**src/rtl/mmio_io_unit_if.sv**
```systemverilog
// Load/store bus between stage_mem and the memory-mapped I/O unit.
// The read data path is combinational in the slave.
interface mmio_io_unit_if;
   logic        io_write;
   logic        io_read;
   logic [31:0] io_addr;
   logic [31:0] io_wdata;
   logic [31:0] io_rdata;

   modport master (
      output io_write, io_read, io_addr, io_wdata,
      input  io_rdata
   );

   modport slave (
      input  io_write, io_read, io_addr, io_wdata,
      output io_rdata
   );
endinterface

```
**src/rtl/mmio_io_unit.sv**
```systemverilog
// I/O window behind stage_mem: LED register, 8-digit seven-segment scanner
// and a synchronized, debounced 16-bit switch register.
module mmio_io_unit #(
   parameter logic [23:0] IO_BASE         = 24'hFFFFFC,
   parameter int unsigned SCAN_DIV        = 100000,
   parameter int unsigned DEBOUNCE_CYCLES = 2000000
) (
   input  logic               clk,
   input  logic               rst,
   mmio_io_unit_if.slave      bus,
   input  logic [15:0]        switch,
   output logic [15:0]        led,
   output logic [7:0]         seg_out,
   output logic [7:0]         tub_sel
);

   localparam int unsigned PW = (SCAN_DIV > 1) ? $clog2(SCAN_DIV) : 1;
   localparam int unsigned DW = $clog2(DEBOUNCE_CYCLES);
   localparam logic [PW-1:0] SCAN_LAST = PW'(SCAN_DIV - 1);
   // Taking the new value when the pre-increment count is D-2 means the
   // count "reaches" D-1 on that same edge.
   localparam logic [DW-1:0] DB_TAKE   = DW'(DEBOUNCE_CYCLES - 2);

   typedef enum logic [7:0] {
      OFF_LED      = 8'h60,
      OFF_SW       = 8'h70,
      OFF_SEG_DATA = 8'h80,
      OFF_SEG_EN   = 8'h84
   } reg_off_e;

   logic          hit;
   logic [7:0]    off;
   logic          wr_led;
   logic          wr_seg_data;
   logic          wr_seg_en;

   logic [31:0]   seg_data;
   logic [7:0]    seg_en;
   logic [15:0]   sync1;
   logic [15:0]   sync2;
   logic [15:0]   sw_stable;
   logic [DW-1:0] db_cnt;
   logic [PW-1:0] presc;
   logic [2:0]    digit;
   logic [3:0]    nib;

   assign hit         = (bus.io_addr[31:8] == IO_BASE);
   assign off         = bus.io_addr[7:0];
   assign wr_led      = bus.io_write && hit && (off == OFF_LED);
   assign wr_seg_data = bus.io_write && hit && (off == OFF_SEG_DATA);
   assign wr_seg_en   = bus.io_write && hit && (off == OFF_SEG_EN);

   always_ff @(posedge clk or negedge rst) begin
      if (!rst) begin
         led      <= '0;
         seg_data <= '0;
         seg_en   <= '1;
      end else begin
         if (wr_led)      led      <= bus.io_wdata[15:0];
         if (wr_seg_data) seg_data <= bus.io_wdata;
         if (wr_seg_en)   seg_en   <= bus.io_wdata[7:0];
      end
   end

   always_comb begin
      bus.io_rdata = '0;
      if (bus.io_read && hit) begin
         case (off)
            OFF_LED:      bus.io_rdata = {16'h0000, led};
            OFF_SW:       bus.io_rdata = {16'h0000, sw_stable};
            OFF_SEG_DATA: bus.io_rdata = seg_data;
            OFF_SEG_EN:   bus.io_rdata = {24'h000000, seg_en};
            default:      bus.io_rdata = '0;
         endcase
      end
   end

   // Count only clears on agreement with sw_stable, so bounces of sync while
   // counting do not restart the window.
   always_ff @(posedge clk or negedge rst) begin
      if (!rst) begin
         sync1     <= '0;
         sync2     <= '0;
         sw_stable <= '0;
         db_cnt    <= '0;
      end else begin
         sync1 <= switch;
         sync2 <= sync1;
         if (sync2 == sw_stable) begin
            db_cnt <= '0;
         end else if (db_cnt == DB_TAKE) begin
            sw_stable <= sync2;
            db_cnt    <= '0;
         end else begin
            db_cnt <= db_cnt + DW'(1);
         end
      end
   end

   function automatic logic [7:0] hex7(input logic [3:0] n);
      hex7 = 8'h00;
      case (n)
         4'h0: hex7 = 8'hFC;
         4'h1: hex7 = 8'h60;
         4'h2: hex7 = 8'hDA;
         4'h3: hex7 = 8'hF2;
         4'h4: hex7 = 8'h66;
         4'h5: hex7 = 8'hB6;
         4'h6: hex7 = 8'hBE;
         4'h7: hex7 = 8'hE0;
         4'h8: hex7 = 8'hFE;
         4'h9: hex7 = 8'hF6;
         4'hA: hex7 = 8'hEE;
         4'hB: hex7 = 8'h3E;
         4'hC: hex7 = 8'h9C;
         4'hD: hex7 = 8'h7A;
         4'hE: hex7 = 8'h9E;
         4'hF: hex7 = 8'h8E;
      endcase
   endfunction

   assign nib = seg_data[{digit, 2'b00} +: 4];

   always_ff @(posedge clk or negedge rst) begin
      if (!rst) begin
         presc   <= '0;
         digit   <= '0;
         tub_sel <= '0;
         seg_out <= '0;
      end else begin
         if (presc == SCAN_LAST) begin
            presc <= '0;
            digit <= digit + 3'd1;
         end else begin
            presc <= presc + PW'(1);
         end
         tub_sel <= seg_en[digit] ? (8'h01 << digit) : 8'h00;
         seg_out <= seg_en[digit] ? hex7(nib) : 8'h00;
      end
   end

endmodule

```
**src/flat_wrapper.sv**
```systemverilog
// flat-port wrapper written by rule: the top's interface ports become plain ports
module mmio_io_unit_flat 
#(
   parameter logic [23:0] IO_BASE         = 24'hFFFFFC,
   parameter int unsigned SCAN_DIV        = 100000,
   parameter int unsigned DEBOUNCE_CYCLES = 2000000
)
  (clk, rst, switch, led, seg_out, tub_sel, bus_io_write, bus_io_read, bus_io_addr, bus_io_wdata, bus_io_rdata);
  mmio_io_unit_if bus_i ();
  input  logic clk;
  input  logic rst;
  input  logic [15:0] switch;
  output logic [15:0] led;
  output logic [7:0] seg_out;
  output logic [7:0] tub_sel;
  input wire logic [$bits(bus_i.io_write)-1:0] bus_io_write;
  input wire logic [$bits(bus_i.io_read)-1:0] bus_io_read;
  input wire logic [$bits(bus_i.io_addr)-1:0] bus_io_addr;
  input wire logic [$bits(bus_i.io_wdata)-1:0] bus_io_wdata;
  output wire logic [$bits(bus_i.io_rdata)-1:0] bus_io_rdata;
  assign bus_i.io_write = bus_io_write;
  assign bus_i.io_read = bus_io_read;
  assign bus_i.io_addr = bus_io_addr;
  assign bus_i.io_wdata = bus_io_wdata;
  assign bus_io_rdata = bus_i.io_rdata;
  mmio_io_unit #(.IO_BASE(IO_BASE), .SCAN_DIV(SCAN_DIV), .DEBOUNCE_CYCLES(DEBOUNCE_CYCLES)) u_core (.clk(clk), .rst(rst), .bus(bus_i), .switch(switch), .led(led), .seg_out(seg_out), .tub_sel(tub_sel));
endmodule
```
**config.mk**
```make
export PLATFORM = asap7
export DESIGN_NAME = mmio_io_unit_flat
export DESIGN_NICKNAME = d
export VERILOG_FILES = /design/src/rtl/mmio_io_unit_if.sv /design/src/rtl/mmio_io_unit.sv /design/src/flat_wrapper.sv
export SDC_FILE = /design/constraint.sdc
export NUM_CORES = 1
export LEC_CHECK = 0
export ABC_AREA = 1
export BUFFER_PORTS_ARGS = -buffer_cell BUFx2_ASAP7_75t_R
export CAP_MARGIN = 20
export CORE_AREA = 1 1 20.8 21
export CORNER = TC
export CTS_BUF_LIST = BUFx2_ASAP7_75t_R
export DETAILED_ROUTE_END_ITERATION = 16
export DIE_AREA = 0 0 21.8 22
export PLACE_DENSITY_LB_ADDON = 0.1
export SLEW_MARGIN = 20
export SYNTH_ARGS = -nofsm -noshare
export SYNTH_HDL_FRONTEND = slang
export SYNTH_SLANG_ARGS = --single-unit
```
**constraint.sdc**
```tcl
# times in ps, capacitances in fF
create_clock -name clk -period 410 [get_ports clk]
set_input_delay 20.5 -clock clk [delete_from_list [all_inputs] [get_ports clk]]
set_output_delay 20.5 -clock clk [all_outputs]
set_load 1 [all_outputs]
```
==> flow_results.org, run 1 <==
** Run status
- Status :: finished, final reports clean

** Clocking
- Counting along the longest clock path gives a buffer depth of 2.
- Clock net sink count :: 160
- The H-tree was split into 4 levels.
- The clock reaches the later pin of the worst-skew pair after about 92 ps.
- TritonCTS built the clock tree.
- Clock slew at the register clock pins of the worst setup and hold paths :: between 40 and 50 ps
- In this run, CTS created clock tree buffers numbering 17.
- Root buffer cell :: BUFx2_ASAP7_75t_R

** Synthesis
- After synthesis, the largest area contributor takes up a little under half of total cell area.
- Yosys warnings :: 1
- Synth cell count leaders :: INVx1_ASAP7_75t_R, DFFASRHQNx1_ASAP7_75t_R, AOI21x1_ASAP7_75t_R
- Most used flip-flop cell after synthesis :: DFFASRHQNx1_ASAP7_75t_R
- Leading cell type by number of instances after synthesis :: INVx1_ASAP7_75t_R
- Cell type contributing the most total cell area after synthesis :: DFFASRHQNx1_ASAP7_75t_R
- Dividing the synthesized area by the synthesized cell count gives about 0.14 µm².
- Cell count after synthesis :: 918
- By area the synthesized netlist is led by DFFASRHQNx1_ASAP7_75t_R, AOI21x1_ASAP7_75t_R, INVx1_ASAP7_75t_R, NOR2x1_ASAP7_75t_R, OAI21x1_ASAP7_75t_R.
- The number of different library cells used by synthesis comes to between 40 and 50.
- In this run the cell area of the synthesized design comes to 131.5 µm².
- The share of the Yosys chip area taken by registers is 46.11%.
- In this run, synthesis produced a sequential element count of 160.
- Share of async-settable or async-resettable flops after synthesis :: 100.0%

** Die
- Chip Width :: 21.80 µm
- The die is 22 µm tall.
- The initial utilization of the core area, before any placement, comes to between 30% and 40%.
- Standard-cell rows :: 73
- The die covers 479.6 µm².
- In this run the count of I/O pins placed on the die edge is 148.
- The region available for standard cell placement spans approximately 390 µm².

** Routing
- Remaining design rule violation count :: 0
- Routed length per placed instance :: between 1.5 and 2 µm
- The first detailed-routing pass ran for 4 iterations.
- Summed over all layers, the routed wires come to ~3100 µm.
- The detail route stage leaves a number of antenna-violating nets equal to 0.
- Wire length on M3 :: approximately 1600 µm
- Sum of routed wire segments on M2 :: between 1000 and 1500 µm
- Total via count after detailed routing :: a little under 10000
- Summed over all nets, wire length on M4 after detailed routing comes to 191 µm.
- Number of vias per cell :: between 5 and 6
- Detailed Route Iter0 Violations :: 173

** STA
- For the pin with the worst max-slew slack, the measured transition is around 210 ps.
- RSZ-0062 raised after global routing :: no
- Crit share post-route :: between 80% and 90%
- Setup violations remaining at the end of the flow were counted as 0.
- Hold Slack :: 8.296 ps
- Post-layout min period :: ~350 ps
- Final hold viol count :: 0
- Setup_tns :: 0 ps
- Clk_skew :: just under 10 ps
- For this run, the top clock speed supported by timing is 2871 MHz.
- Remaining max-slew budget at the tightest pin :: between 30% and 40%
- The number of pins with negative max-slew slack in the final report was 0.
- Across all setup checks in the final design, the least slack found is 61.67 ps.

** Global routing
- Via count of the first global-routing pass :: ~9500
- Wire length of the first global-routing pass :: roughly 5000 µm
- Global routing consumed, over all layers together, approximately 8% of the routing resources.
- Entering global routing, the biggest net connects 65 pins.
- Summed over all layers, the global routing overflow is 0.

** Setup path
- Maximum fanout count along the critical path :: 10
- Setup crit start kind :: flip-flop
- Critical Path End Type :: flip-flop
- Data required time of the critical path :: about 480 ps
- At the worst endpoint, the arrival time is roughly 420 ps.
- Kind of critical path :: flip-flop to flip-flop

** Worst hold path
- Class of the tightest hold or removal check :: input pin to flip-flop

** Placement
- Placed inst area :: 151.3 µm²
- Placed wire-length estimate after detailed placement :: between 2000 and 2500 µm
- Number of port buffers :: roughly 150
- In this run, placement finished with an instance count of between 1000 and 1500.
- Prior to clock tree synthesis, the placed netlist has a worst setup slack of around 70 ps.
- The congestion estimate from routability-driven global placement came to roughly 0.53.

** Power and ir drop
- Worst voltage drop across the vdd grid :: between 1.5 and 2 mV
- Leakage power summed over all cells :: between 0.1 and 0.15 µW
- Dividing total power by cell area gives a power density of 3740 mW/mm².

** Cells and area
- Relative to the synthesized area, the layout overhead comes to 31.82%.
- With fillers left out, the area of the finished cells amounts to roughly 170 µm².
- Layout cell share with drive strength beyond 1 :: between 30% and 40%
- Number of nets in the final layout :: 1570
- # diodes :: 0
- Total of fill cells in the finished design :: 2090
- Final Instance Count excl. Fillers :: approximately 1600

** Run
- Maximum Capacitance Violations :: 0
-- timing repair --
| item | 4_1_cts | 5_1_grt |
|---|---|---|
| setup buffers | 0 | 0 |
| hold endpoints to repair | 142 | 2 |
| hold buffers | 264 | 2 |
-- placed cells by master, fill, tap and decap left out, drive strengths merged --
cell       count
BUF          445
INV          207
DFFASRHQN    160
TIEHI        160
AOI21        125
NOR2          91
OAI21         55
NAND2         51
AND3          46
XOR2          31
AND4          18
AND2          18
AOI22         16
AO21          12
OR3           11
OA21          11
NAND3         10
OAI22          7
XNOR2          6
AO22           5
OR2            3
NOR3           3
AND5           2
OR4            2
AOI221         2
OR5            1
TIELO          1
-- sequential cells by signal, summed over array words and instances (netlist names) --
register,count
u_core.sw_stable,16
u_core.seg_en,8
u_core.led,16
u_core.sync2,16
u_core.seg_out,7
u_core.db_cnt,21
u_core.tub_sel,8
u_core.presc,17
u_core.digit,3
u_core.seg_data,32
u_core.sync1,16
-- critical path, cell delays in order, from the launching register on --
cell	delay, ps
DFFASRHQNx1_ASAP7_75t_R	119
INVx6_ASAP7_75t_R	33
NOR2x1_ASAP7_75t_R	31
AO22x1_ASAP7_75t_R	31
OAI21x1_ASAP7_75t_R	27
NAND2x2_ASAP7_75t_R	37
INVx2_ASAP7_75t_R	11
AO21x2_ASAP7_75t_R	29
NOR2x2_ASAP7_75t_R	9
-- per-layer routing --
metal  part of all wire [%]  track usage [%]  vias up
M1                        -                -     3892
M3                       51            17.23      349
M5                      2.9            1.883        0
M7                        0                0        -
M6                        0                0        0
M2                       39            17.39     5474
M4                      6.2            2.673       93
-- final cells by class --
class	instances	area, µm²	area share [%]
repair buffers	428	31.92	18.41
well taps	146	4.257	2.455
clock inverters	15	1.400	0.8072
inverters	192	8.690	5.011
multi-input cells	526	58.20	33.57
clock buffers	17	1.239	0.7147
tie cells	161	7.042	4.061
flip-flops and latches	160	60.65	34.98
-- through the flow --
step | total power [µW] | util [%]
2_1_floorplan | 348.5 | -
3_3_place_gp | 377.5 | 38.83
3_5_place_dp | 377.4 | 38.83
4_1_cts | 657.7 | 44.48
5_1_grt | 677.9 | 44.51
6_report | 648.5 | 44.51
-- cells by family (layout without fill, tap and decap cells) --
family / Yosys count / count (layout) / share of synthesized area, %
XOR/XNOR: 37 / 37 / 4.511
AND/OR/NAND/NOR: 256 / 256 / 18.74
AO/OA/AOI/OAI: 233 / 233 / 20.99
other: 2 / 161 / 0.06650
buffers and inverters: 230 / 652 / 9.577
flip-flops: 160 / 160 / 46.11
-- path summary, 6_finish.rpt --
path	cells past startpoint	slack, ps	from	end
max	8	62	u_core.digit[0]	u_core.seg_out[5]
min	6	8	bus_io_addr[6]	u_core.seg_data[6]
max reg2reg	8	62	u_core.digit[0]	u_core.seg_out[5]
min reg2reg	1	41	u_core.sync1[6]	u_core.sync2[6]
max in group asynchronous	6	312	rst	u_core.seg_data[27]
min in group asynchronous	6	11	rst	u_core.led[6]
-- power by group --
part           internal (µW)  switching (µW)  total [µW]
registers                288            8.03         296
clock network           62.1             182         244
logic                   56.1            51.7         108
Note: power is estimated with default switching activity, not from simulation.
==> run 2: changes to the inputs <==
==> constraint.sdc (replaced) <==
# times in ps, capacitances in fF
create_clock -name clk -period 320 [get_ports clk]
set_input_delay 16 -clock clk [delete_from_list [all_inputs] [get_ports clk]]
set_output_delay 16 -clock clk [all_outputs]
set_load 1 [all_outputs]
==> run 2 against run 1 <==
  * Clock-buffer cell count is the same
  * Hold slack improved by 0.16 ps
  * Maximum frequency increased by 15%
  * Cell area up 1.1%
  * Clock skew rose by 0.18 ps
==> flow_results.org, run 2 (synthesis results as in run 1) <==
** Routing
- Post-route ant nets :: 0 (unchanged)
- The routed wire length on M3 is 1628 µm (+2.1%).
- The routed via count was 9893 (+0.87%).
- The average wire length per cell after detail routing was 1.875 µm (-0.41%).
- The routed length on M2 was 1230 µm (+0.82%).
- Wirelength, routed :: 3120 µm (+0.74%)
- The remaining routing DRC violations is 0 (unchanged).
- Number of vias per cell :: 5.945 (-0.29%)
- The number of violations reported at the end of detailed-routing iteration 0 came to 100 (-42%).
- M4 WL post-DR :: 158 µm (-17%)
- DRT Pass-1 Iters :: 4 (unchanged)

** Worst hold path
- The worst hold path begins at bus_io_wdata[13].
- Worst Hold Depth :: 7 (+1)
- The worst hold path terminates at u_core.seg_data[13].
- The path class of the tightest hold or removal check is input pin to flip-flop.

** STA
- Final setup violation count :: 0 (unchanged)
- Hold Slack :: 8.453 ps (+0.1563 ps)
- Slew of the pin with the lowest slew margin :: 192.4 ps (-12.95 ps)
- Setup_tns :: 0 ps (unchanged)
- Final hold viol count :: 0 (unchanged)
- The worst max-slew margin expressed relative to the limit was 39.87% (+4.0 points).
- The setup clock skew after layout is 9.987 ps (+0.1803 ps).
- Crit share post-route :: 94.68% (+9.7 points)
- Max Transition Viols Final :: 0 (unchanged)
- The final worst setup slack is 17.01 ps (-44.66 ps).
- Setup repair after global routing left no endpoint under its margin.
- Post-layout min period :: 303.0 ps (-45.34 ps)
- Fmax :: 3300 MHz (+15%)

** Power and ir drop
- The power density normalized to cell area came to 4679 mW/mm² (+25%).
- The internal power consumption came to 517.3 µW (+27%).
- The power share of the clock group came to 36.6% (-1.1 points).
- Worst voltage drop across the vdd grid :: 2.063 mV (+28%)
- Share of power burned in registers :: 46.3% (+0.6 points)
- Leakage power summed over all cells :: 0.1353 µW (+3.1%)
- Proportion of power drawn by combinational gates :: 17.2% (+0.6 points)
- Net Switching :: 302.6 µW (+25%)
- The fraction of power spent switching nets is 36.90% (-0.44 points).

** Cells and area
- Area added between synthesis and finish :: 33.23%
- Layout cell share with drive strength beyond 1 :: 37.94% (+0.85 points)
- Reg with most FFs :: u_core.seg_data
- Leaving out fill and tap cells, the most frequent cell in the layout is BUFx2_ASAP7_75t_R.
- The number of diodes came to 0 (unchanged).
- The total number of nets in the final design was 1590 (+1.3%).
- In the final layout, the registers with the most flip-flops are u_core.seg_data x32, u_core.db_cnt x21, u_core.presc x17.
- Most used cells in the layout excluding fill and tap cells :: BUFx2_ASAP7_75t_R, INVx1_ASAP7_75t_R, DFFASRHQNx1_ASAP7_75t_R, TIEHIx1_ASAP7_75t_R, AOI21x1_ASAP7_75t_R
- The flip-flop count of the largest register, all copies and words added came to 32 (unchanged).

** Setup path
- Number of buffers and inverters on the critical path :: 3 (+1)
- Signal arrival time at the worst endpoint :: 372 ps (-48 ps)
- Critical path depth :: 10 (+2)
- Kind of critical path :: flip-flop to flip-flop
- Critical Path End Type :: flip-flop
- Endpoint of the most critical register-to-register path :: u_core.seg_out[4]
- Cell-by-cell trace of the critical path :: BUFx6f, INVx6, NOR2x1, AOI22x1, INVx1, OAI21x1, NAND2x1, NAND3x1, OAI21x1, NOR2x1
- Startpoint of the most critical register-to-register path :: u_core.digit[0]
- The maximum net fanout on the critical path is 10 (unchanged).
- The worst setup path is launched from a flip-flop.
- Cell family contributing the most delay on the critical path :: simple AND/OR/NAND/NOR gates
- Largest stage delay, worst path :: 72 ps (-47 ps)
- The worst-case register-to-register setup slack was 17 ps (-45 ps).
- Cells on worst reg2reg path :: 10 (+2)
- The slowest stage of the critical path belongs to the cell DFFASRHQNx1_ASAP7_75t_R.
- Data required time of the critical path :: 389 ps (-93 ps)

** Global routing
- Total global routing track utilization :: 8.179% (+0.12 points)
- The largest net degree at the start of global routing is 64 (-1.5%).
- The via count of the first global-routing pass is 9859 (+4.0%).
- The first-pass GRT wire length came to 4995 µm (+1.9%).
- The residual overflow from global routing is 0 (unchanged).

** Clocking
- The clock latency reported for the late side of the worst-skew pair came to 91 ps (about the same).
- Clock slew at the register clock pins of the worst setup and hold paths :: 42 ps (-2 ps)
- TritonCTS built the clock tree.
- The buffer depth of the longest clock path was 2 (unchanged).
- TritonCTS buffer count :: 17 (unchanged)
- The tree is rooted in a BUFx2_ASAP7_75t_R.
- Clock net sink count :: 160 (unchanged)
- Maximum level of the CTS H-tree :: 4 (unchanged)

** Run
- Maximum Capacitance Violations :: 0 (unchanged)

** Die
- The area enclosed by the die boundary was 479.6 µm² (unchanged).
- The count of boundary I/O pins came to 148 (unchanged).
- Chip Width :: 21.80 µm (unchanged)
- Die height :: 22 µm (unchanged)
- Initial core utilization :: 33.77% (unchanged)
- Placeable Area :: 389.5 µm² (unchanged)
- Standard-cell rows :: 73 (unchanged)

** Placement
- The worst slack at placement is 21.64 ps (-49.62 ps).
- Placed wire-length estimate after detailed placement :: 2324 µm (+2.6%)
- The final weighted congestion in routability-driven placement was 0.5533 (+4.9%).
- Number of port buffers :: 146 (unchanged)

** Run status
- Status :: finished, final reports clean
-- run 2: worst max path at each step --
stage                          startpoint           endpoint
after floorplan           u_core.digit[0]  u_core.seg_out[5]
after global placement    u_core.digit[0]  u_core.seg_out[2]
after detailed placement  u_core.digit[0]  u_core.seg_out[6]
after CTS                 u_core.digit[0]  u_core.seg_out[6]
after global routing      u_core.digit[0]  u_core.seg_out[7]
final                     u_core.digit[0]  u_core.seg_out[4]
-- run 2: routing by layer --
metal | global-route usage, % | vias up | part of all wire [%]
M1 | - | 3931 | -
M2 | 17.70 | 5541 | 39
M3 | 17.67 | 318 | 52
M4 | 2.287 | 103 | 5.1
M5 | 2.019 | 0 | 3.3
M6 | 0 | 0 | 0
M7 | 0 | - | 0
-- run 2: metrics by stage --
stage | area [µm²] | instances | util, % | power (µW)
floorplan | 138.5 | 1077 | - | 446.5
global placement | 153.0 | 1361 | 39.27 | 485.4
detailed placement | 153.0 | 1361 | 39.27 | 485.5
CTS | 175.0 | 1661 | 44.92 | 826.5
global route | 175.3 | 1664 | 44.99 | 855.3
finish | 175.3 | 1664 | 44.99 | 820.0
-- run 2: power by group through the flow --
stage	Clock (µW)	Sequential, µW	Combinational (µW)
floorplan	0	392	54.5
global placement	0	394	91.8
detailed placement	0	393	92.4
CTS	308	379	139
global route	326	380	149
finish	300	379	141
-- run 2: worst min-delay path: cells and delay by family --
| family | cells | cell delay [ps] |
|---|---|---|
| buffers and inverters | 6 | 92 |
| AOI/OAI and AO/OA | 1 | 10 |
-- run 2: cell type report --
cell class                 count  area, µm²
inverter                     192      8.690
clock inverter                14      1.166
multi-input combinational    526      58.26
tap                          146      4.257
sequential                   160      60.65
tie                          161      7.042
clock buffer                  17      1.239
fill                        2128      214.3
timing repair buffer         448      33.94
-- run 2: repair_timing --
| action | CTS | global route |
|---|---|---|
| hold buffers | 269 | 3 |
| setup buffers | 0 | 0 |
| resized for setup | 0 | 1 |
| hold endpoints to repair | 176 | 4 |
| setup endpoints to repair | 0 | 2 |
==> run 3: changes to the inputs <==
--- a/config.mk
+++ b/config.mk
@@ -13,7 +13,7 @@
 export CTS_BUF_LIST = BUFx2_ASAP7_75t_R
 export DETAILED_ROUTE_END_ITERATION = 16
 export DIE_AREA = 0 0 21.8 22
-export PLACE_DENSITY_LB_ADDON = 0.1
+export PLACE_DENSITY = 0.61
 export SLEW_MARGIN = 20
 export SYNTH_ARGS = -nofsm -noshare
 export SYNTH_HDL_FRONTEND = slang
==> run 3 against run 2 <==
  * Utilization up 0.071 points
  * Sequential power about the same
  * Final cell count up 0.30%
  * Sequential share of layout area down 0.055 points
  * Cell area up 0.16%
  * Via count up 2.5%
  * Clock skew down 0.11 ps
==> flow_results.org, run 3 (synthesis results as in run 1) <==
** Run status
- The flow ran to the end, and the final reports show no timing, DRC or antenna violations.

** Global routing
- Global-route congestion overflow total :: 0 (unchanged)
- The global routing stage identified its most utilized layer as M2.
- M3 track utilization from global routing :: 16.57% (-1.1 points)
- The global routing M4 resource utilization is 2.480% (+0.19 points).
- The M2 routing resource usage after global routing is 17.97% (+0.27 points).
- Via count of the first global-routing pass :: 9723 (-1.4%)
- The first-pass GRT wire length was 4890 µm (-2.1%).
- The total routing resource utilization after global routing is 7.939% (-0.24 points).
- Maximum number of pins on one net before global-route repair :: 62 (-3.1%)

** Cells and area
- In the final layout, the registers with the most flip-flops are u_core.seg_data x32, u_core.db_cnt x21, u_core.presc x17.
- Cell area after layout :: 175.5 µm² (+0.16%)
- Most used cells in the layout excluding fill and tap cells :: BUFx2_ASAP7_75t_R, INVx1_ASAP7_75t_R, DFFASRHQNx1_ASAP7_75t_R, TIEHIx1_ASAP7_75t_R, AOI21x1_ASAP7_75t_R
- The number of diodes came to 0 (unchanged).
- The library cell used most frequently in the layout, excluding fill and tap cells, is BUFx2_ASAP7_75t_R.
- The total number of nets in the final design is 1594 (+0.25%).
- Footprint of the flip-flops and latches :: 60.65 µm² (unchanged)
- The area growth from synthesis to layout is 33.44%.
- Layout cell share with drive strength beyond 1 :: 38.35% (+0.40 points)
- The area taken by multi-input logic gates came to 58.44 µm² (+0.30%).
- Final Instance Count excl. Fillers :: 1669 (+0.30%)
- Number of flip-flops under the largest register name :: 32 (unchanged)
- The register with the most flip-flops in the final layout is u_core.seg_data.
- Total of fill cells in the finished design :: 2034 (-4.4%)

** STA
- The final setup violation count is 0 (unchanged).
- Crit share post-route :: 96.20% (+1.5 points)
- The setup clock skew after layout was 9.876 ps (-0.1109 ps).
- The number of pins with negative max-slew slack in the final report was 0 (unchanged).
- The worst max-slew margin expressed relative to the limit was 55.82% (+16 points).
- Post-layout min period :: 307.8 ps (+4.846 ps)
- Final hold viol count :: 0 (unchanged)
- The slew at the pin closest to its max-slew limit was 141.4 ps (-51.03 ps).
- Fmax :: 3249 MHz (-1.6%)
- RSZ-0062 raised after global routing :: no

** Routing
- Number of vias per cell :: 6.075 (+2.2%)
- Wirelength, routed :: 3057 µm (-2.0%)
- Detailed Route Iter0 Violations :: 160 (+60%)
- Remaining design rule violation count :: 0 (unchanged)
- Total via count after detailed routing :: 10140 (+2.5%)
- Routed length per placed instance :: 1.832 µm (-2.3%)
- The remaining number of nets flagged by the antenna check after routing is 0 (unchanged).
- The first-pass detailed-route iteration total is 4 (unchanged).

** Setup path
- The longest individual stage delay on the worst path came to 52 ps (-20 ps).
- Signal arrival time at the worst endpoint :: 292 ps (-80 ps)
- Crit path to :: bus_io_rdata[2]
- Kind of critical path :: input pin to output port
- Cell-by-cell trace of the critical path :: BUFx2, BUFx2, INVx1, AND4x1, BUFx2, AND2x2, OR3x1, NAND2x2, NOR2x1, BUFx2
- The worst setup path is captured at an output port.
- Among all stages on the critical path, the largest delay is contributed by NAND2x2_ASAP7_75t_R.
- Maximum fanout count along the critical path :: 16 (+6)
- The critical path starts at bus_io_addr[4].
- Worst path most repeated cell :: BUFx2_ASAP7_75t_R
- The depth of the worst register-to-register path came to 10 (unchanged).
- The worst-case register-to-register setup slack came to 15 ps (-2 ps).
- The worst register-to-register path begins at u_core.digit[0].
- The endpoint identified for the worst register-to-register timing path is u_core.seg_out[4].
- Data required time of the critical path :: 304 ps (-85 ps)
- Setup crit start kind :: input pin

** Placement
- Placed inst area :: 152.1 µm² (-0.55%)
- The total half-perimeter wirelength after legalization and detailed placement is 2207 µm (-5.0%).
- The final weighted congestion in routability-driven placement is 0.5464 (-1.2%).
- The number of placed instances with taps included came to 1356 (-0.37%).
- The number of port buffers is 146 (unchanged).

** Die
- The count of boundary I/O pins was 148 (unchanged).
- Initial core utilization :: 33.77% (unchanged)
- Chip Width :: 21.80 µm (unchanged)
- Die footprint :: 479.6 µm² (unchanged)
- Die height :: 22 µm (unchanged)
- Standard-cell rows :: 73 (unchanged)
- The area of the placeable core came to 389.5 µm² (unchanged).

** Run
- The number of maximum-capacitance constraint violations came to 0 (unchanged).

** Clocking
- Clock net sink count :: 160 (unchanged)
- The CTS buffer count came to 17 (unchanged).
- Root buffer cell :: BUFx2_ASAP7_75t_R
- TritonCTS built the clock tree.
- Clock slew at the register clock pins of the worst setup and hold paths :: 42 ps (about the same)
- The buffer depth of the longest clock path is 2 (unchanged).
- The clock latency reported for the late side of the worst-skew pair was 91 ps (about the same).
- Maximum level of the CTS H-tree :: 4 (unchanged)

** Worst hold path
- Class of the tightest hold or removal check :: input pin to flip-flop

** Power and ir drop
- Power per unit of standard cell area :: 4675 mW/mm² (about the same)
- Leakage power summed over all cells :: 0.1361 µW (+0.53%)
- Worst voltage drop across the vdd grid :: 1.963 mV (-4.9%)
==> run 3: changes by cell type in the layout (fill, tap and decap cells not counted), sizes merged <==
cell  previous run  this run
BUF            465       470
==> run 3: worst min-delay path by stage <==
stage,cells after the start,from,to
CTS,7,bus_io_wdata[28],u_core.seg_data[28]
global placement,1,switch[15],u_core.sync1[15]
detailed placement,1,switch[15],u_core.sync1[15]
finish,7,bus_io_wdata[12],u_core.led[12]
floorplan,0,rst,u_core.seg_en[0]
global route,7,bus_io_wdata[14],u_core.seg_data[14]
==> run 3: layout make-up <==
class,count,share of cell area (%)
Clock buffer,18,0.7476
Clock inverter,14,0.6645
Inverter,192,4.959
Multi-Input combinational cell,526,33.29
Sequential cell,160,34.55
Tap cell,146,2.425
Tie cell,161,4.012
Timing Repair Buffer,452,19.35
==> run 3: power by group <==
part / switching, µW / total, µW / internal (µW) / leakage, µW
combinational: 67.5 / 140 / 71.9 / 0.109
sequential: 9.92 / 379 / 369 / 0.0241
clock: 225 / 302 / 77.1 / 0.00256
total: 302 / 821 / 518 / 0.136
==> run 3: metrics by stage <==
stage / hold WS (ps) / util (%) / worst slack (ps) / total power [µW] / setup TNS, ps
floorplan: -10.67 / - / 39.88 / 446.5 / 0
global placement: 21.40 / 39.05 / -3.093 / 483.8 / -3.093
detailed placement: 21.47 / 39.05 / -6.593 / 484.2 / -6.593
CTS: 0.02010 / 44.72 / 0.5140 / 823.3 / 0
global route: 0.3981 / 45.06 / 4.212 / 851.7 / 0
finish: 8.787 / 45.06 / 12.17 / 820.6 / 0
==> run 3: routing by layer <==
metal	vias up	wire [µm]	part of all wire, %
M7	-	0	0
M4	78	262	8.6
M2	5573	1172	38
M6	0	0	0
M5	0	67	2.2
M1	3940	-	-
M3	548	1555	51
==> run 3: worst max-delay path: cells and delay by family <==
kind / cells / cell delay (ps)
AND/OR/NAND/NOR: 5 / 182
buffers and inverters: 5 / 90
==> run 3: timing repair <==
| item | in CTS | in global routing |
|---|---|---|
| hold buffers | 268 | 5 |
| pin swaps | 0 | 5 |
| endpoints found under the hold margin | 231 | 18 |
| setup buffers | 0 | 8 |
| resized for setup | 2 | 7 |
| endpoints found under the setup margin | 12 | 7 |
